[src/rtl/riscv_pkg.sv]
// Shared types and constants for the 64-bit pipelined RISC-V core.
// Decode, ALU control and the ID/EX register all use idex_ctrl_t.
package riscv_pkg;

    localparam int XLEN = 64;
    localparam int RA_W = 5;

    typedef enum logic [1:0] {
        ALUOP_ADD   = 2'b00,
        ALUOP_SUB   = 2'b01,
        ALUOP_RTYPE = 2'b10,
        ALUOP_RSVD  = 2'b11
    } aluop_e;

    typedef struct packed {
        logic       reg_write;
        logic       mem_to_reg;
        logic       mem_read;
        logic       mem_write;
        logic       branch;
        logic       alu_src;
        aluop_e     alu_op;
        logic [2:0] funct3;
        logic       funct7_5;
    } idex_ctrl_t;

endpackage

[src/rtl/sat_counter.sv]
// Width-parameterised up-counter that sticks at all-ones instead of wrapping.
module sat_counter #(
    parameter int W = 32
) (
    input  logic         clk,
    input  logic         reset,
    input  logic         inc,
    output logic [W-1:0] count
);

    logic [W-1:0] count_d;
    logic [W-1:0] count_q;

    // Increment unless already at the ceiling.
    always_comb begin
        count_d = count_q;
        if (inc && (count_q != {W{1'b1}})) begin
            count_d = count_q + 1'b1;
        end
    end

    // Count register with synchronous clear.
    always_ff @(posedge clk) begin
        if (reset) begin
            count_q <= '0;
        end else begin
            count_q <= count_d;
        end
    end

    assign count = count_q;

endmodule

[src/rtl/id_ex_reg.sv]
// ID/EX pipeline register: captures decoded control, operands, immediate and
// register addresses for execute. Supports stall (hold), flush (bubble) and a
// valid bit. Optional saturating stall/bubble counters under IDEX_PERF_CNT_EN.
module id_ex_reg #(
    parameter int XLEN  = riscv_pkg::XLEN,
    parameter int RA_W  = riscv_pkg::RA_W
`ifdef IDEX_PERF_CNT_EN
    ,
    parameter int CNT_W = 32
`endif
) (
    input  logic            clk,
    input  logic            reset,
    input  logic            stall,
    input  logic            flush,
    input  logic            id_valid,
    input  logic            id_RegWrite,
    input  logic            id_MemtoReg,
    input  logic            id_MemRead,
    input  logic            id_MemWrite,
    input  logic            id_Branch,
    input  logic            id_ALUSrc,
    input  logic [1:0]      id_ALUOp,
    input  logic [2:0]      id_funct3,
    input  logic            id_funct7_5,
    input  logic [XLEN-1:0] id_pc,
    input  logic [XLEN-1:0] id_rd1,
    input  logic [XLEN-1:0] id_rd2,
    input  logic [XLEN-1:0] id_imm,
    input  logic [RA_W-1:0] id_rs1,
    input  logic [RA_W-1:0] id_rs2,
    input  logic [RA_W-1:0] id_rd,
    output logic            ex_RegWrite,
    output logic            ex_MemtoReg,
    output logic            ex_MemRead,
    output logic            ex_MemWrite,
    output logic            ex_Branch,
    output logic            ex_ALUSrc,
    output logic [1:0]      ex_ALUOp,
    output logic [2:0]      ex_funct3,
    output logic            ex_funct7_5,
    output logic [XLEN-1:0] ex_pc,
    output logic [XLEN-1:0] ex_rd1,
    output logic [XLEN-1:0] ex_rd2,
    output logic [XLEN-1:0] ex_imm,
    output logic [RA_W-1:0] ex_rs1,
    output logic [RA_W-1:0] ex_rs2,
    output logic [RA_W-1:0] ex_rd,
    output logic            ex_valid
`ifdef IDEX_PERF_CNT_EN
    ,
    output logic [CNT_W-1:0] bubble_count,
    output logic [CNT_W-1:0] stall_count
`endif
);

    import riscv_pkg::*;

    idex_ctrl_t      id_ctrl;
    idex_ctrl_t      ctrl_d,  ctrl_q;
    logic            valid_d, valid_q;
    logic [XLEN-1:0] pc_d,    pc_q;
    logic [XLEN-1:0] rd1_d,   rd1_q;
    logic [XLEN-1:0] rd2_d,   rd2_q;
    logic [XLEN-1:0] imm_d,   imm_q;
    logic [RA_W-1:0] rs1_d,   rs1_q;
    logic [RA_W-1:0] rs2_d,   rs2_q;
    logic [RA_W-1:0] rd_d,    rd_q;

    // Bundle the decoded control inputs; ALUOp 11 passes through untouched.
    always_comb begin
        id_ctrl            = '0;
        id_ctrl.reg_write  = id_RegWrite;
        id_ctrl.mem_to_reg = id_MemtoReg;
        id_ctrl.mem_read   = id_MemRead;
        id_ctrl.mem_write  = id_MemWrite;
        id_ctrl.branch     = id_Branch;
        id_ctrl.alu_src    = id_ALUSrc;
        id_ctrl.alu_op     = aluop_e'(id_ALUOp);
        id_ctrl.funct3     = id_funct3;
        id_ctrl.funct7_5   = id_funct7_5;
    end

    // Next contents: flush zeroes everything (beats stall), stall holds, else load.
    always_comb begin
        ctrl_d  = ctrl_q;
        valid_d = valid_q;
        pc_d    = pc_q;
        rd1_d   = rd1_q;
        rd2_d   = rd2_q;
        imm_d   = imm_q;
        rs1_d   = rs1_q;
        rs2_d   = rs2_q;
        rd_d    = rd_q;
        if (flush) begin
            ctrl_d  = '0;
            valid_d = 1'b0;
            pc_d    = '0;
            rd1_d   = '0;
            rd2_d   = '0;
            imm_d   = '0;
            rs1_d   = '0;
            rs2_d   = '0;
            rd_d    = '0;
        end else if (!stall) begin
            ctrl_d  = id_ctrl;
            valid_d = id_valid;
            pc_d    = id_pc;
            rd1_d   = id_rd1;
            rd2_d   = id_rd2;
            imm_d   = id_imm;
            rs1_d   = id_rs1;
            rs2_d   = id_rs2;
            rd_d    = id_rd;
        end
    end

    // Pipeline register; reset overrides stall and flush.
    always_ff @(posedge clk) begin
        if (reset) begin
            ctrl_q  <= '0;
            valid_q <= 1'b0;
            pc_q    <= '0;
            rd1_q   <= '0;
            rd2_q   <= '0;
            imm_q   <= '0;
            rs1_q   <= '0;
            rs2_q   <= '0;
            rd_q    <= '0;
        end else begin
            ctrl_q  <= ctrl_d;
            valid_q <= valid_d;
            pc_q    <= pc_d;
            rd1_q   <= rd1_d;
            rd2_q   <= rd2_d;
            imm_q   <= imm_d;
            rs1_q   <= rs1_d;
            rs2_q   <= rs2_d;
            rd_q    <= rd_d;
        end
    end

    assign ex_RegWrite = ctrl_q.reg_write;
    assign ex_MemtoReg = ctrl_q.mem_to_reg;
    assign ex_MemRead  = ctrl_q.mem_read;
    assign ex_MemWrite = ctrl_q.mem_write;
    assign ex_Branch   = ctrl_q.branch;
    assign ex_ALUSrc   = ctrl_q.alu_src;
    assign ex_ALUOp    = ctrl_q.alu_op;
    assign ex_funct3   = ctrl_q.funct3;
    assign ex_funct7_5 = ctrl_q.funct7_5;
    assign ex_valid    = valid_q;
    assign ex_pc       = pc_q;
    assign ex_rd1      = rd1_q;
    assign ex_rd2      = rd2_q;
    assign ex_imm      = imm_q;
    assign ex_rs1      = rs1_q;
    assign ex_rs2      = rs2_q;
    assign ex_rd       = rd_q;

`ifdef IDEX_PERF_CNT_EN
    logic bubble_inc;
    logic stall_inc;

    // A stall cycle only counts when it is not overridden by a flush.
    always_comb begin
        bubble_inc = flush;
        stall_inc  = stall & ~flush;
    end

    sat_counter #(.W(CNT_W)) u_bubble_cnt (
        .clk   (clk),
        .reset (reset),
        .inc   (bubble_inc),
        .count (bubble_count)
    );

    sat_counter #(.W(CNT_W)) u_stall_cnt (
        .clk   (clk),
        .reset (reset),
        .inc   (stall_inc),
        .count (stall_count)
    );
`endif

endmodule

[config.mk]
export PLATFORM = ihp-sg13g2
export DESIGN_NAME = id_ex_reg
export DESIGN_NICKNAME = d
export VERILOG_FILES = /design/src/rtl/riscv_pkg.sv /design/src/rtl/sat_counter.sv /design/src/rtl/id_ex_reg.sv
export SDC_FILE = /design/constraint.sdc
export NUM_CORES = 1
export LEC_CHECK = 0
export BUFFER_PORTS_ARGS = -buffer_cell sg13g2_buf_4
export CORE_MARGIN = 18
export CORE_UTILIZATION = 50
export CTS_CLUSTER_SIZE = 8
export DETAILED_ROUTE_END_ITERATION = 8
export PLACE_DENSITY = 0.9
export SKIP_LAST_GASP = 1
export SLEW_MARGIN = 20
export SYNTH_ARGS = -nofsm -noshare
export SYNTH_HDL_FRONTEND = slang
export SYNTH_HIERARCHICAL = 1
export SYNTH_SLANG_ARGS = --single-unit
[constraint.sdc]
create_clock -name clk -period 0.9 [get_ports clk]
set_input_delay 0.18 -clock clk [delete_from_list [all_inputs] [get_ports clk]]
set_output_delay 0.18 -clock clk [all_outputs]
set_load 0.01 [all_outputs]
[ihp-sg13g2_excerpts/config.mk]
# Some lines of ihp-sg13g2/config.mk
# The design's config.mk overrides what is set with ?=.
export DONT_USE_CELLS += \
sg13g2_lgcp_1 \
sg13g2_sighold \
sg13g2_slgcp_1 \
sg13g2_dfrbp_2
export IO_PLACER_V ?= Metal2
export IO_PLACER_H ?= Metal3
export CORE_MARGIN ?= 17.5
export PLACE_DENSITY ?= 0.65
export MIN_ROUTING_LAYER    ?= Metal2
export MAX_ROUTING_LAYER    ?= Metal5
[ihp-sg13g2_excerpts/tech.lef]
# Some lines of ihp-sg13g2/lef/sg13g2_tech.lef
LAYER Metal1
  TYPE ROUTING ;
  DIRECTION HORIZONTAL ;
  PITCH 0.42 ;
  WIDTH 0.16 ;
END Metal1
LAYER Metal2
  TYPE ROUTING ;
  DIRECTION VERTICAL ;
  PITCH 0.48 ;
  WIDTH 0.20 ;
END Metal2
LAYER Metal3
  TYPE ROUTING ;
  DIRECTION HORIZONTAL ;
  PITCH 0.42 ;
  WIDTH 0.20 ;
END Metal3
LAYER Metal4
  TYPE ROUTING ;
  DIRECTION VERTICAL ;
  PITCH 0.48 ;
  WIDTH 0.20 ;
END Metal4
LAYER Metal5
  TYPE ROUTING ;
  DIRECTION HORIZONTAL ;
  PITCH 0.42 ;
  WIDTH 0.20 ;
END Metal5
# Some lines of ihp-sg13g2/lef/sg13g2_stdcell.lef
SITE CoreSite
  CLASS CORE ;
  SIZE 0.48 BY 3.78 ;
END CoreSite
[ihp-sg13g2_excerpts/setRC.tcl]
# Some lines of ihp-sg13g2/setRC.tcl
# Resistance in kohm and capacitance in pF, per um of wire. Final timing uses extracted values instead.
set_layer_rc -layer Metal2 -resistance 2.53519E-03 -capacitance 1.69121E-04
set_layer_rc -layer Metal3 -resistance 1.54329E-03 -capacitance 1.82832E-04
set_layer_rc -layer Metal4 -resistance 6.31424E-04 -capacitance 1.66454E-04
set_layer_rc -layer Metal5 -resistance 6.84051E-04 -capacitance 8.57431E-05
set_wire_rc -signal -resistance 2.07259E-03 -capacitance 1.73072E-04
set_wire_rc -clock -resistance 2.48603E-03 -capacitance 1.44812E-04
[ihp-sg13g2_excerpts/cells.lib]
/* An excerpt, not the whole library; the values are those that the flow read. It holds, for a
   selection of cell families, the type with the most instances after synthesis (run 1). It also
   covers part of the worst setup path after layout (run 1). Some of that path's arcs have their
   delay table, with only the index points near the path's slews and loads. Other cells, attributes
   and tables are omitted. */
/* ihp-sg13g2/lib/sg13g2_stdcell_typ_1p20V_25C.lib */
library (sg13g2_stdcell_typ_1p20V_25C) {
  delay_model : table_lookup;
  capacitive_load_unit (1,pf);
  leakage_power_unit : "1pW";
  time_unit : "1ns";
  voltage_unit : "1V";
  nom_temperature : 25;
  nom_voltage : 1.2;
  operating_conditions (sg13g2_stdcell_typ_1p20V_25C) {
    process : 1;
    temperature : 25;
    voltage : 1.2;
  }
  lu_table_template (TIMING_DELAY_7x7ds1) {
    variable_1 : input_net_transition;
    variable_2 : total_output_net_capacitance;
  }
  cell (sg13g2_a21oi_2) {
    area : 14.5152;
    cell_leakage_power : 228.946;
    pin (Y) {
      direction : "output";
      function : "!((A1*A2)+B1)";
    }
    pin (A1) {
      direction : "input";
      capacitance : 0.00581304;
      rise_capacitance : 0.00575811;
      fall_capacitance : 0.00586796;
    }
    pin (A2) {
      direction : "input";
      capacitance : 0.00608028;
      rise_capacitance : 0.00617136;
      fall_capacitance : 0.0059892;
    }
    pin (B1) {
      direction : "input";
      capacitance : 0.00564011;
      rise_capacitance : 0.00578165;
      fall_capacitance : 0.00549856;
    }
  }
  cell (sg13g2_buf_4) {
    area : 14.5152;
    pin (X) {
      direction : "output";
      function : "A";
      timing () {
        related_pin : "A";
        timing_sense : positive_unate;
        timing_type : combinational;
        cell_rise (TIMING_DELAY_7x7ds1) {
          index_1 ("0.0186, 0.0966");
          index_2 ("0.001, 0.0936");
          values ( \
            "0.0708627, 0.146472", \
            "0.112562, 0.189354" \
          );
        }
      }
    }
    pin (A) {
      direction : "input";
      capacitance : 0.00370215;
      rise_capacitance : 0.0038592;
      fall_capacitance : 0.00354511;
    }
  }
  cell (sg13g2_dfrbpq_1) {
    area : 48.9888;
    cell_leakage_power : 510.516;
    pin (Q) {
      direction : "output";
      function : "IQ";
      timing () {
        related_pin : "CLK";
        timing_sense : non_unate;
        timing_type : rising_edge;
        cell_rise (TIMING_DELAY_7x7ds1) {
          index_1 ("0.0186, 0.0966, 0.174");
          index_2 ("0.001, 0.0234, 0.039");
          values ( \
            "0.156312, 0.221556, 0.264872", \
            "0.193883, 0.259702, 0.303134", \
            "0.219552, 0.28525, 0.328671" \
          );
        }
      }
    }
    pin (CLK) {
      direction : "input";
      capacitance : 0.00276968;
      rise_capacitance : 0.00296935;
      fall_capacitance : 0.00253673;
    }
    pin (D) {
      direction : "input";
      capacitance : 0.00141962;
      rise_capacitance : 0.00140953;
      fall_capacitance : 0.00142972;
    }
    pin (RESET_B) {
      direction : "input";
      capacitance : 0.00508666;
      rise_capacitance : 0.00509659;
      fall_capacitance : 0.00507838;
    }
    ff (IQ,IQN) {
      clear : "RESET_B'";
      clocked_on : "CLK";
      next_state : "D";
    }
  }
  cell (sg13g2_nand2b_1) {
    area : 9.072;
    cell_leakage_power : 128.618;
    pin (Y) {
      direction : "output";
      function : "!(!A_N*B)";
    }
    pin (A_N) {
      direction : "input";
      capacitance : 0.00224218;
      rise_capacitance : 0.0022721;
      fall_capacitance : 0.00221226;
    }
    pin (B) {
      direction : "input";
      capacitance : 0.00302537;
      rise_capacitance : 0.00314371;
      fall_capacitance : 0.00290704;
    }
  }
}
Cells and area after synthesis (run 1), for the excerpt's cell types
Cells by type
  dfrbpq_1: number 284, area of all instances 13912.8 sq um
  nand2b_1: number 284, area of all instances 2576.4 sq um
  a21oi_2: number 260, area of all instances 3774.0 sq um
  buf_4: number 28, area of all instances 406.4 sq um
  other types (7): number 377, area of all instances 4318.3 sq um
  total: number 1233, area of all instances 24987.9 sq um

Cell delays on the worst setup path of the routed design (run 1)
With extracted wires. A load is pins plus wire; the timer also models wire resistance, so a delay can differ from the table's value at that load.
Start of the path
  path type: register -> output
  launch clock arrival: 0.3060 ns
Arcs
  dfrbpq_1: arc CLK->Q, edges rise->rise, wire delay to the input 0.0000 ns, input transition 0.0264 ns, load capacitance 0.0184 pF, cell delay 0.2106 ns, output arrival 0.5166 ns
  buf_4: arc A->X, edges rise->rise, wire delay to the input 0.0004 ns, input transition 0.0824 ns, load capacitance 0.0162 pF, cell delay 0.1175 ns, output arrival 0.6345 ns
At the end point
  data arrival time: 0.6348 ns
  required time: 0.7200 ns
  slack: 0.0852 ns

==> impl_metrics.ini, run 1 <==
[die]
placeableCoreArea_um2 = 48930
die_boundary_width_um = 259.6
die-area_um2 = 67370
initial_utilization_pct = 51.06
n_tap_cell = 0
rows = 58
chipHeight_um = 259.6
io_pins = 572

[place]
place.port_buffers = 571
place_worst_setup_slack_ps = -148.1
hpwl_um = 55340
globalplace.congestion = 0.6353

[timing]
relSlewSlack_pct = 94.15
tightest_slew_ps = 146.6
grt_setup_unrepaired = no
fmax_mhz = 1227
hold_viol = 0
drv_fanout = 0
postLayoutSetupSlackWorst_ps = 85.20
finalMaxSlewViolations = 0
finalClockSkew_ps = 0
finalCriticalPeriod_ps = 814.8
setup_total_negative_slack_ps = 0
min_period_over_period_pct = 90.53
report.final.setup_viol = 0

[critical_path]
critPathKind = reg -> out
slowest_stage = dfrbpq_1
critPathLaunch = ex_pc[33]
timing.rr.start = ex_rd1[56]
timing.critical_path.cells = buf_4
cp.required_ps = 720
cp_top_family = flip-flops
critPathArrivalTime_ps = 630
depth_of_the_most_critical_reg_to_reg_path = 2
timing.critical_path.fanout_max = 2
timing.critical_path.slowest_cell_delay_ps = 210
critPathLaunchType = flip-flop
crit_buf_inv = 1
timing.critical_path.to_type = output pin
worst-path-stages = 1

[yosys]
synthesis.instances = 1233
post_synthesis_register_bit_count = 284
post_synth_num_cell_types = 11
synthesis.yosys.warnings = 3
post_synth.cell_area_avg_um2 = 20.27
synth_seq_area_share_pct = 55.68
synthesis.area_um2 = 24990

[clock_tree]
cts_inserted_buffers = 45
reg_clk_slew_reported_paths_ps = 30
clk_root_buffer_cell = buf_8
tritoncts = done
clkLatencyLatePin_ps = 300
ctsHoldBuffers = 0
clock-sinks = 284
cts_repair_resize_count = 0
cts_post_setup_buffers_inserted = 0
clock_tree.htree_level_count = 3
max-clock-path-buffers = 3

[cells_and_area]
layout-drive-gt1-share_pct = 44.75
fin_nets = 2513
layout-area-overhead-vs-synth_pct = 49.42
num_antenna_cells = 0

[power]
pwr-share-clk_pct = 34.8
p_comb_share_pct = 9.2
p_sw_share_pct = 16.59
pwr_density_cell_nw_per_um2 = 846.3
pwr-share-seq_pct = 56.1
leakage_nw = 1135
total_switching_power_w = 0.005241
worst_ir_drop_vdd_v = 0.01461
p_int_w = 0.02636

[drt]
wl_um = 68270
avgViaCountPerCell = 5.241
number_of_iterations_in_the_first_detailed_routing_pass = 4
drc = 0
post_drt_wl_per_cell_um = 30.64
postRouteAntennaNets = 0
detailedRoute.firstIterationViolations = 608
num_vias = 11677

[grt]
via_count_of_the_first_global_routing_pass = 12187
antenna_violations_before_repair = 0
metal4_usage_pct = 0.3562
globalRoute.busiestLayer = Metal2
grt.total_usage_pct = 12.99
use_metal3_pct = 20.00
grt_pass1_wl_um = 99240
grt_max_degree = 9
globalRoute.totalOverflow = 0
gr-usage-metal2_pct = 33.04

[worst_hold_path]
min_path_type = in -> reg
min_from = id_imm[63]
whs_path_depth = 3

[job]
max_cap_viol_count = 0

[run_status]
outcome = finished, final reports clean
registers in the layout (all words and copies together) (netlist names):
name         cells
ex_MemWrite      1
ex_rd2          64
ex_MemRead       1
ex_pc           64
ex_funct7_5      1
ex_rd1          64
ex_imm          64
ex_rs1           5
ex_Branch        1
ex_rd            5
ex_rs2           5
ex_funct3        3
ex_ALUOp         2
ex_ALUSrc        1
ex_RegWrite      1
ex_MemtoReg      1
ex_valid         1
power groups by stage:
stage | registers, W | logic [W] | clock network, W
global placement | 0.0178 | 0.00274 | 0
global route | 0.0177 | 0.00308 | 0.0115
finish | 0.0177 | 0.00289 | 0.0110
floorplan | 0.0179 | 0.00141 | 0
CTS | 0.0177 | 0.00285 | 0.0110
detailed placement | 0.0178 | 0.00281 | 0
logic make-up (layout without fill, tap and decap cells):
group           count (synthesis)  count (layout)  synth area share [%]
buf+inv                        95             807                 9.723
simple gates                  569             569                 18.60
flops                         284             284                 55.68
compound gates                284             284                 15.97
other cells                     1             284               0.02904
area by class of cell:
cell class | instances | area [µm²]
clock buffer | 49 | 2027
clock inverter | 1 | 10.89
fill | 1778 | 11600
multi-input combinational | 853 | 8638
sequential | 284 | 13910
tie | 284 | 2061
timing repair buffer | 757 | 10690
cells in the mapped netlist:
cell type,instances,area [µm²]
nand2b_1,284,2576
a21oi_1,24,217.7
tiehi,1,7.258
or2_1,1,9.072
buf_16,27,1225
nand2_1,284,2061
buf_4,28,406.4
buf_2,10,90.72
dfrbpq_1,284,13910
a21oi_2,260,3774
buf_8,30,707.6
cell usage in the layout, fill, tap and decap left out:
cell | synthesis | final
a21oi_1 | 24 | 24
a21oi_2 | 260 | 260
buf_1 | 0 | 70
buf_16 | 27 | 44
buf_2 | 10 | 43
buf_4 | 28 | 605
buf_8 | 30 | 44
dfrbpq_1 | 284 | 284
inv_4 | 0 | 1
nand2_1 | 284 | 284
nand2b_1 | 284 | 284
or2_1 | 1 | 1
tiehi | 1 | 284
metal layers:
layer / vias to the layer above / wire, µm
Metal5: - / 64
Metal3: 275 / 29200
Metal1: 5925 / -
Metal4: 6 / 1986
Metal2: 5471 / 37020
per-stage QoR:
step                std cells  power [W]  util [%]  instance area, µm²  hold WS (ps)
detailed placement       2178    0.02065     72.14               35300         292.4
global route             2228    0.03233     76.30               37340         7.627
CTS                      2228    0.03160     76.30               37340         17.56
floorplan                1516    0.01928         -               27040         289.8
global placement         2177    0.02057     72.12               35290         286.0
finish                   2228    0.03160     76.30               37340         51.13
final timing paths:
path | slack [ps] | end
worst min register to register | 300 | ex_pc[11]
worst min-delay path | 50 | ex_imm[63]
worst max-delay path | 90 | ex_pc[33]
worst max register to register | 380 | ex_rd1[56]
(Power assumes the default switching activity.)
==> inputs of run 2 (changes only) <==
--- a/config.mk
+++ b/config.mk
@@ -6,7 +6,7 @@
 export NUM_CORES = 1
 export LEC_CHECK = 0
 export BUFFER_PORTS_ARGS = -buffer_cell sg13g2_buf_4
-export CORE_MARGIN = 18
+export CORE_MARGIN = 20
 export CORE_UTILIZATION = 50
 export CTS_CLUSTER_SIZE = 8
 export DETAILED_ROUTE_END_ITERATION = 8
==> constraint.sdc (replaced) <==
create_clock -name clk -period 0.9 [get_ports clk]
set_input_delay 0.09 -clock clk [delete_from_list [all_inputs] [get_ports clk]]
set_output_delay 0.09 -clock clk [all_outputs]
set_load 0.01 [all_outputs]
==> run 2 against run 1 <==
Fmax decreased by 3.6%. Setup slack got worse by 31 ps. Flip-flop and latch count unchanged. Clock skew unchanged. Worst hold slack improved by 110 ps. Count of clock-buffer cells in the layout unchanged. Highest routed layer unchanged.
==> impl_metrics.ini, run 2 (same netlist as run 1, synthesis figures left out) <==
[die]
io_pins = 572
die-area_um2 = 69460
n_tap_cell = 0
rows = 58
die_boundary_width_um = 263.6
chipHeight_um = 263.6
placeableCoreArea_um2 = 48930
initial_utilization_pct = 51.06

[timing]
drv_fanout = 0
tightest_slew_ps = 210.7
finalMaxSlewViolations = 0
min_period_over_period_pct = 93.95
report.final.setup_viol = 0
fin_hold_ws_ps = 159.1
fmax_mhz = 1183
finalClockSkew_ps = 0
hold_viol = 0
postLayoutSetupSlackWorst_ps = 54.42
grt_setup_unrepaired = no
relSlewSlack_pct = 91.60
finalCriticalPeriod_ps = 845.6

[power]
worst_ir_drop_vdd_v = 0.02011
leakage_nw = 1009
pwr_density_cell_nw_per_um2 = 793.9

[grt]
via_count_of_the_first_global_routing_pass = 14901
grt.total_usage_pct = 18.14
antenna_violations_before_repair = 0
globalRoute.totalOverflow = 0
grt_max_degree = 9
grt_pass1_wl_um = 136700

[drt]
num_vias = 15096
drc = 0
postRouteAntennaNets = 0
wl_um = 98490
number_of_iterations_in_the_first_detailed_routing_pass = 5
avgViaCountPerCell = 6.005
post_drt_wl_per_cell_um = 39.18
detailedRoute.firstIterationViolations = 1438

[run_status]
outcome = finished, final reports clean

[clock_tree]
tritoncts = done
clock-sinks = 284
clkLatencyLatePin_ps = 310
max-clock-path-buffers = 3
cts_repair_resize_count = 0
clock_tree.htree_level_count = 3
clk_root_buffer_cell = buf_8
cts_inserted_buffers = 45
cts_post_setup_buffers_inserted = 0
reg_clk_slew_reported_paths_ps = 30

[critical_path]
timing.rr.start = ex_rd2[61]
critPathLaunch = stall
critPathLaunchType = input port
critPathArrivalTime_ps = 1020
setup.reg_to_reg.worst_slack_ps = 280
worstReg2RegEnd = ex_rd2[61]
cp.required_ps = 1080
worst_setup_path_endpoint = ex_rd2[57]
critPathKind = in -> reg
timing.critical_path.to_type = flip-flop
depth_of_the_most_critical_reg_to_reg_path = 2
timing.critical_path.fanout_max = 8

[place]
place_worst_setup_slack_ps = -159.3
globalplace.congestion = 0.6360
hpwl_um = 56620
place.port_buffers = 571

[worst_hold_path]
min_path_type = in -> reg
whs_path_depth = 4

[job]
max_cap_viol_count = 0

[cells_and_area]
fillers = 1225
num_antenna_cells = 0
post-route-util_pct = 85.26
fin_nets = 2799
layout-area-overhead-vs-synth_pct = 66.97
multi_input_area_um2 = 8638
layout.cells.most_common = buf_4
layout-drive-gt1-share_pct = 38.62
regArea_um2 = 13910
-- run 2: cell types whose count changed in the layout (fill, tap and decap cells not counted), sizes merged --
| cell | change |
|---|---|
| dlygate4sd3 | +284 |
| buf | +2 |
-- run 2: metrics by stage --
step / instances / total power, W / TNS (ps) / instance area, µm²
3_5_place_dp: 2180 / 0.02060 / -5756 / 35050
2_1_floorplan: 1516 / 0.01928 / 0 / 27040
5_1_grt: 2514 / 0.03367 / 0 / 41720
6_report: 2514 / 0.03312 / 0 / 41720
4_1_cts: 2513 / 0.03242 / 0 / 41710
3_3_place_gp: 2176 / 0.02051 / 0 / 35020
-- run 2: what timing repair did --
action,4_1_cts,5_1_grt
hold buffers,283,1
endpoints found under the hold margin,283,1
setup endpoints to repair,0,0
-- run 2: area by class of cell --
| type | count | area share (%) |
|---|---|---|
| clock buffers | 49 | 4.858 |
| clock inverters | 1 | 0.02609 |
| flip-flops and latches | 284 | 33.35 |
| repair buffers | 1043 | 36.13 |
| tie cells | 284 | 4.940 |
| multi-input cells | 853 | 20.70 |
-- run 2: how the worst min path moves through the flow --
stage,from,end,slack (ps)
CTS,id_pc[26],ex_pc[26],3
finish,stall,ex_rd1[62],160
floorplan,id_ALUOp[0],ex_ALUOp[0],200
detailed placement,id_ALUSrc,ex_ALUSrc,270
global placement,id_ALUSrc,ex_ALUSrc,270
global route,stall,ex_rd1[62],140
-- run 2: layer usage --
layer	GRT usage (%)	wire, µm	vias up
Metal2	48.52	50530	7442
Metal1	-	-	6490
Metal3	23.53	37080	1153
Metal5	0	90	-
Metal4	3.714	10780	11
-- run 2: where the power goes --
group	internal, W	total, W	switching, W
combinational	0.00223	0.00394	0.00171
clock	0.00719	0.0114	0.00425
sequential	0.0176	0.0177	0.000192
-- run 2: critical path, stage by stage --
cell	delay, ps
buf_4	150
buf_8	120
buf_8	70
buf_1	160
buf_1	210
nand2_1	120
a21oi_2	110
==> inputs of run 3 (changes only) <==
--- a/config.mk
+++ b/config.mk
@@ -6,11 +6,13 @@
 export NUM_CORES = 1
 export LEC_CHECK = 0
 export BUFFER_PORTS_ARGS = -buffer_cell sg13g2_buf_4
+export CELL_PAD_IN_SITES_DETAIL_PLACEMENT = 1
+export CELL_PAD_IN_SITES_GLOBAL_PLACEMENT = 2
 export CORE_MARGIN = 20
-export CORE_UTILIZATION = 50
+export CORE_UTILIZATION = 33
 export CTS_CLUSTER_SIZE = 8
 export DETAILED_ROUTE_END_ITERATION = 8
-export PLACE_DENSITY = 0.9
+export PLACE_DENSITY = 0.91
 export SKIP_LAST_GASP = 1
 export SLEW_MARGIN = 20
 export SYNTH_ARGS = -nofsm -noshare
==> run 3 against run 2 <==
Cell count is 0.16% higher. Register-to-register slack better by 60 ps. Critical path depth grew 1. Largest cell class unchanged. Worst hold slack better by 9.9 ps. Power decreased by 1.0%. Die area grew 43%.
==> impl_metrics.ini, run 3 (same netlist as run 1, synthesis figures left out) <==
[run_status]
outcome = finished, final reports clean

[critical_path]
cp.required_ps = 1090
cp_top_family = buffers and inverters
worst-path-stages = 8
worstReg2RegEnd = ex_imm[30]
worst_setup_path_endpoint = ex_rd2[49]
crit_buf_inv = 6
critPathKind = in -> reg
critPathLaunchType = input port
critPathLaunch = stall
timing.critical_path.slowest_cell_delay_ps = 180
setup.reg_to_reg.worst_slack_ps = 340
timing.critical_path.cells = buf_4 > buf_2 > buf_8 > buf_1 > buf_2 > buf_1 > nand2_1 > a21oi_2
slowest_stage = buf_1
depth_of_the_most_critical_reg_to_reg_path = 2
timing.rr.start = ex_imm[30]
critPathArrivalTime_ps = 1030
timing.critical_path.fanout_max = 8
timing.critical_path.to_type = flip-flop

[drt]
postRouteAntennaNets = 0
num_vias = 13081
post_drt_wl_per_cell_um = 35.06
drc = 0
wl_um = 88270
avgViaCountPerCell = 5.195
number_of_iterations_in_the_first_detailed_routing_pass = 4
detailedRoute.firstIterationViolations = 634

[grt]
antenna_violations_before_repair = 0
via_count_of_the_first_global_routing_pass = 14208
grt.total_usage_pct = 11.34
grt_max_degree = 9
grt_pass1_wl_um = 124800
globalRoute.totalOverflow = 0

[clock_tree]
clock-sinks = 284
clock_tree.htree_level_count = 3
max-clock-path-buffers = 3
cts_post_setup_buffers_inserted = 0
cts_inserted_buffers = 45
clk_root_buffer_cell = buf_8
clkLatencyLatePin_ps = 320
reg_clk_slew_reported_paths_ps = 30
tritoncts = done

[die]
io_pins = 572
rows = 72
chipHeight_um = 315.2
die-area_um2 = 99340
placeableCoreArea_um2 = 74720
die_boundary_width_um = 315.2
initial_utilization_pct = 33.44
n_tap_cell = 0

[timing]
hold_viol = 0
min_period_over_period_pct = 92.66
finalClockSkew_ps = 0
drv_fanout = 0
grt_setup_unrepaired = no
fmax_mhz = 1199
finalCriticalPeriod_ps = 833.9
relSlewSlack_pct = 91.62
report.final.setup_viol = 0
finalMaxSlewViolations = 0
setup_total_negative_slack_ps = 0
tightest_slew_ps = 210.2

[place]
globalplace.congestion = 0.6160
hpwl_um = 61080
place.port_buffers = 571

[cells_and_area]
layout-area-overhead-vs-synth_pct = 68.96
post-route-util_pct = 56.50
fin_nets = 2803
layout.cells.most_common = buf_4
layout-drive-gt1-share_pct = 39.40
num_antenna_cells = 0

[worst_hold_path]
min_path_type = in -> reg

[power]
worst_ir_drop_vdd_v = 0.01819
pwr_density_cell_nw_per_um2 = 776.7
leakage_nw = 2222

[job]
max_cap_viol_count = 0
[run 3: changes by cell type in the layout (fill, tap and decap cells not counted), sizes merged]
cell  before  now
buf      808  812
[run 3: worst reg2reg max path: cells and delay by family (launching register included)]
kind / cells / stage delay, ps
flip-flops: 1 / 230
AO/OA/AOI/OAI: 1 / 100
AND/OR/NAND/NOR: 1 / 100
[run 3: worst min path at each step]
stage / startpoint / to / depth (start not counted)
after CTS: stall / ex_rd2[12] / 4
after floorplan: id_ALUOp[0] / ex_ALUOp[0] / 2
after global placement: id_Branch / ex_Branch / 3
after detailed placement: id_ALUSrc / ex_ALUSrc / 3
after global routing: stall / ex_rd2[12] / 4
final: stall / ex_rd2[12] / 4
[run 3: report_power, final]
part / total, W / switching (W) / internal [W]
Combinational: 0.00391 / 0.00159 / 0.00232
Clock: 0.0112 / 0.00398 / 0.00718
Sequential: 0.0177 / 0.000164 / 0.0176
Total: 0.0328 / 0.00573 / 0.0271
[run 3: routing by layer]
metal	GRT usage [%]	vias to the layer above	routed length, µm
Metal3	16.01	238	35340
Metal2	30.47	6324	50500
Metal4	0.3741	4	2317
Metal5	0.04151	-	104
Metal1	-	6515	-
[run 3: metrics by stage]
stage | total power [W] | area [µm²] | setup WS (ps) | hold WS [ps] | std cells
global route | 0.03364 | 42220 | 26.97 | 143.3 | 2518
floorplan | 0.01928 | 27040 | 256.1 | 199.8 | 1516
finish | 0.03279 | 42220 | 66.07 | 169.0 | 2518
global placement | 0.02070 | 35470 | -8.098 | 269.1 | 2174
detailed placement | 0.02077 | 35540 | -303.6 | 272.8 | 2184
CTS | 0.03266 | 42220 | 50.05 | 137.3 | 2518
[run 3: what timing repair did]
action / CTS / global route
endpoints found under the hold margin: 284 / 0
resized for setup: 0 / 1
hold buffers: 284 / 0
setup endpoints to repair: 0 / 2
[run 3: final cells by class]
class	instances	area (µm²)
tie cells	284	2061
flip-flops and latches	284	13910
repair buffers	1047	15570
clock inverters	1	10.89
fillers	4646	32510
multi-input cells	853	8638
clock buffers	49	2027
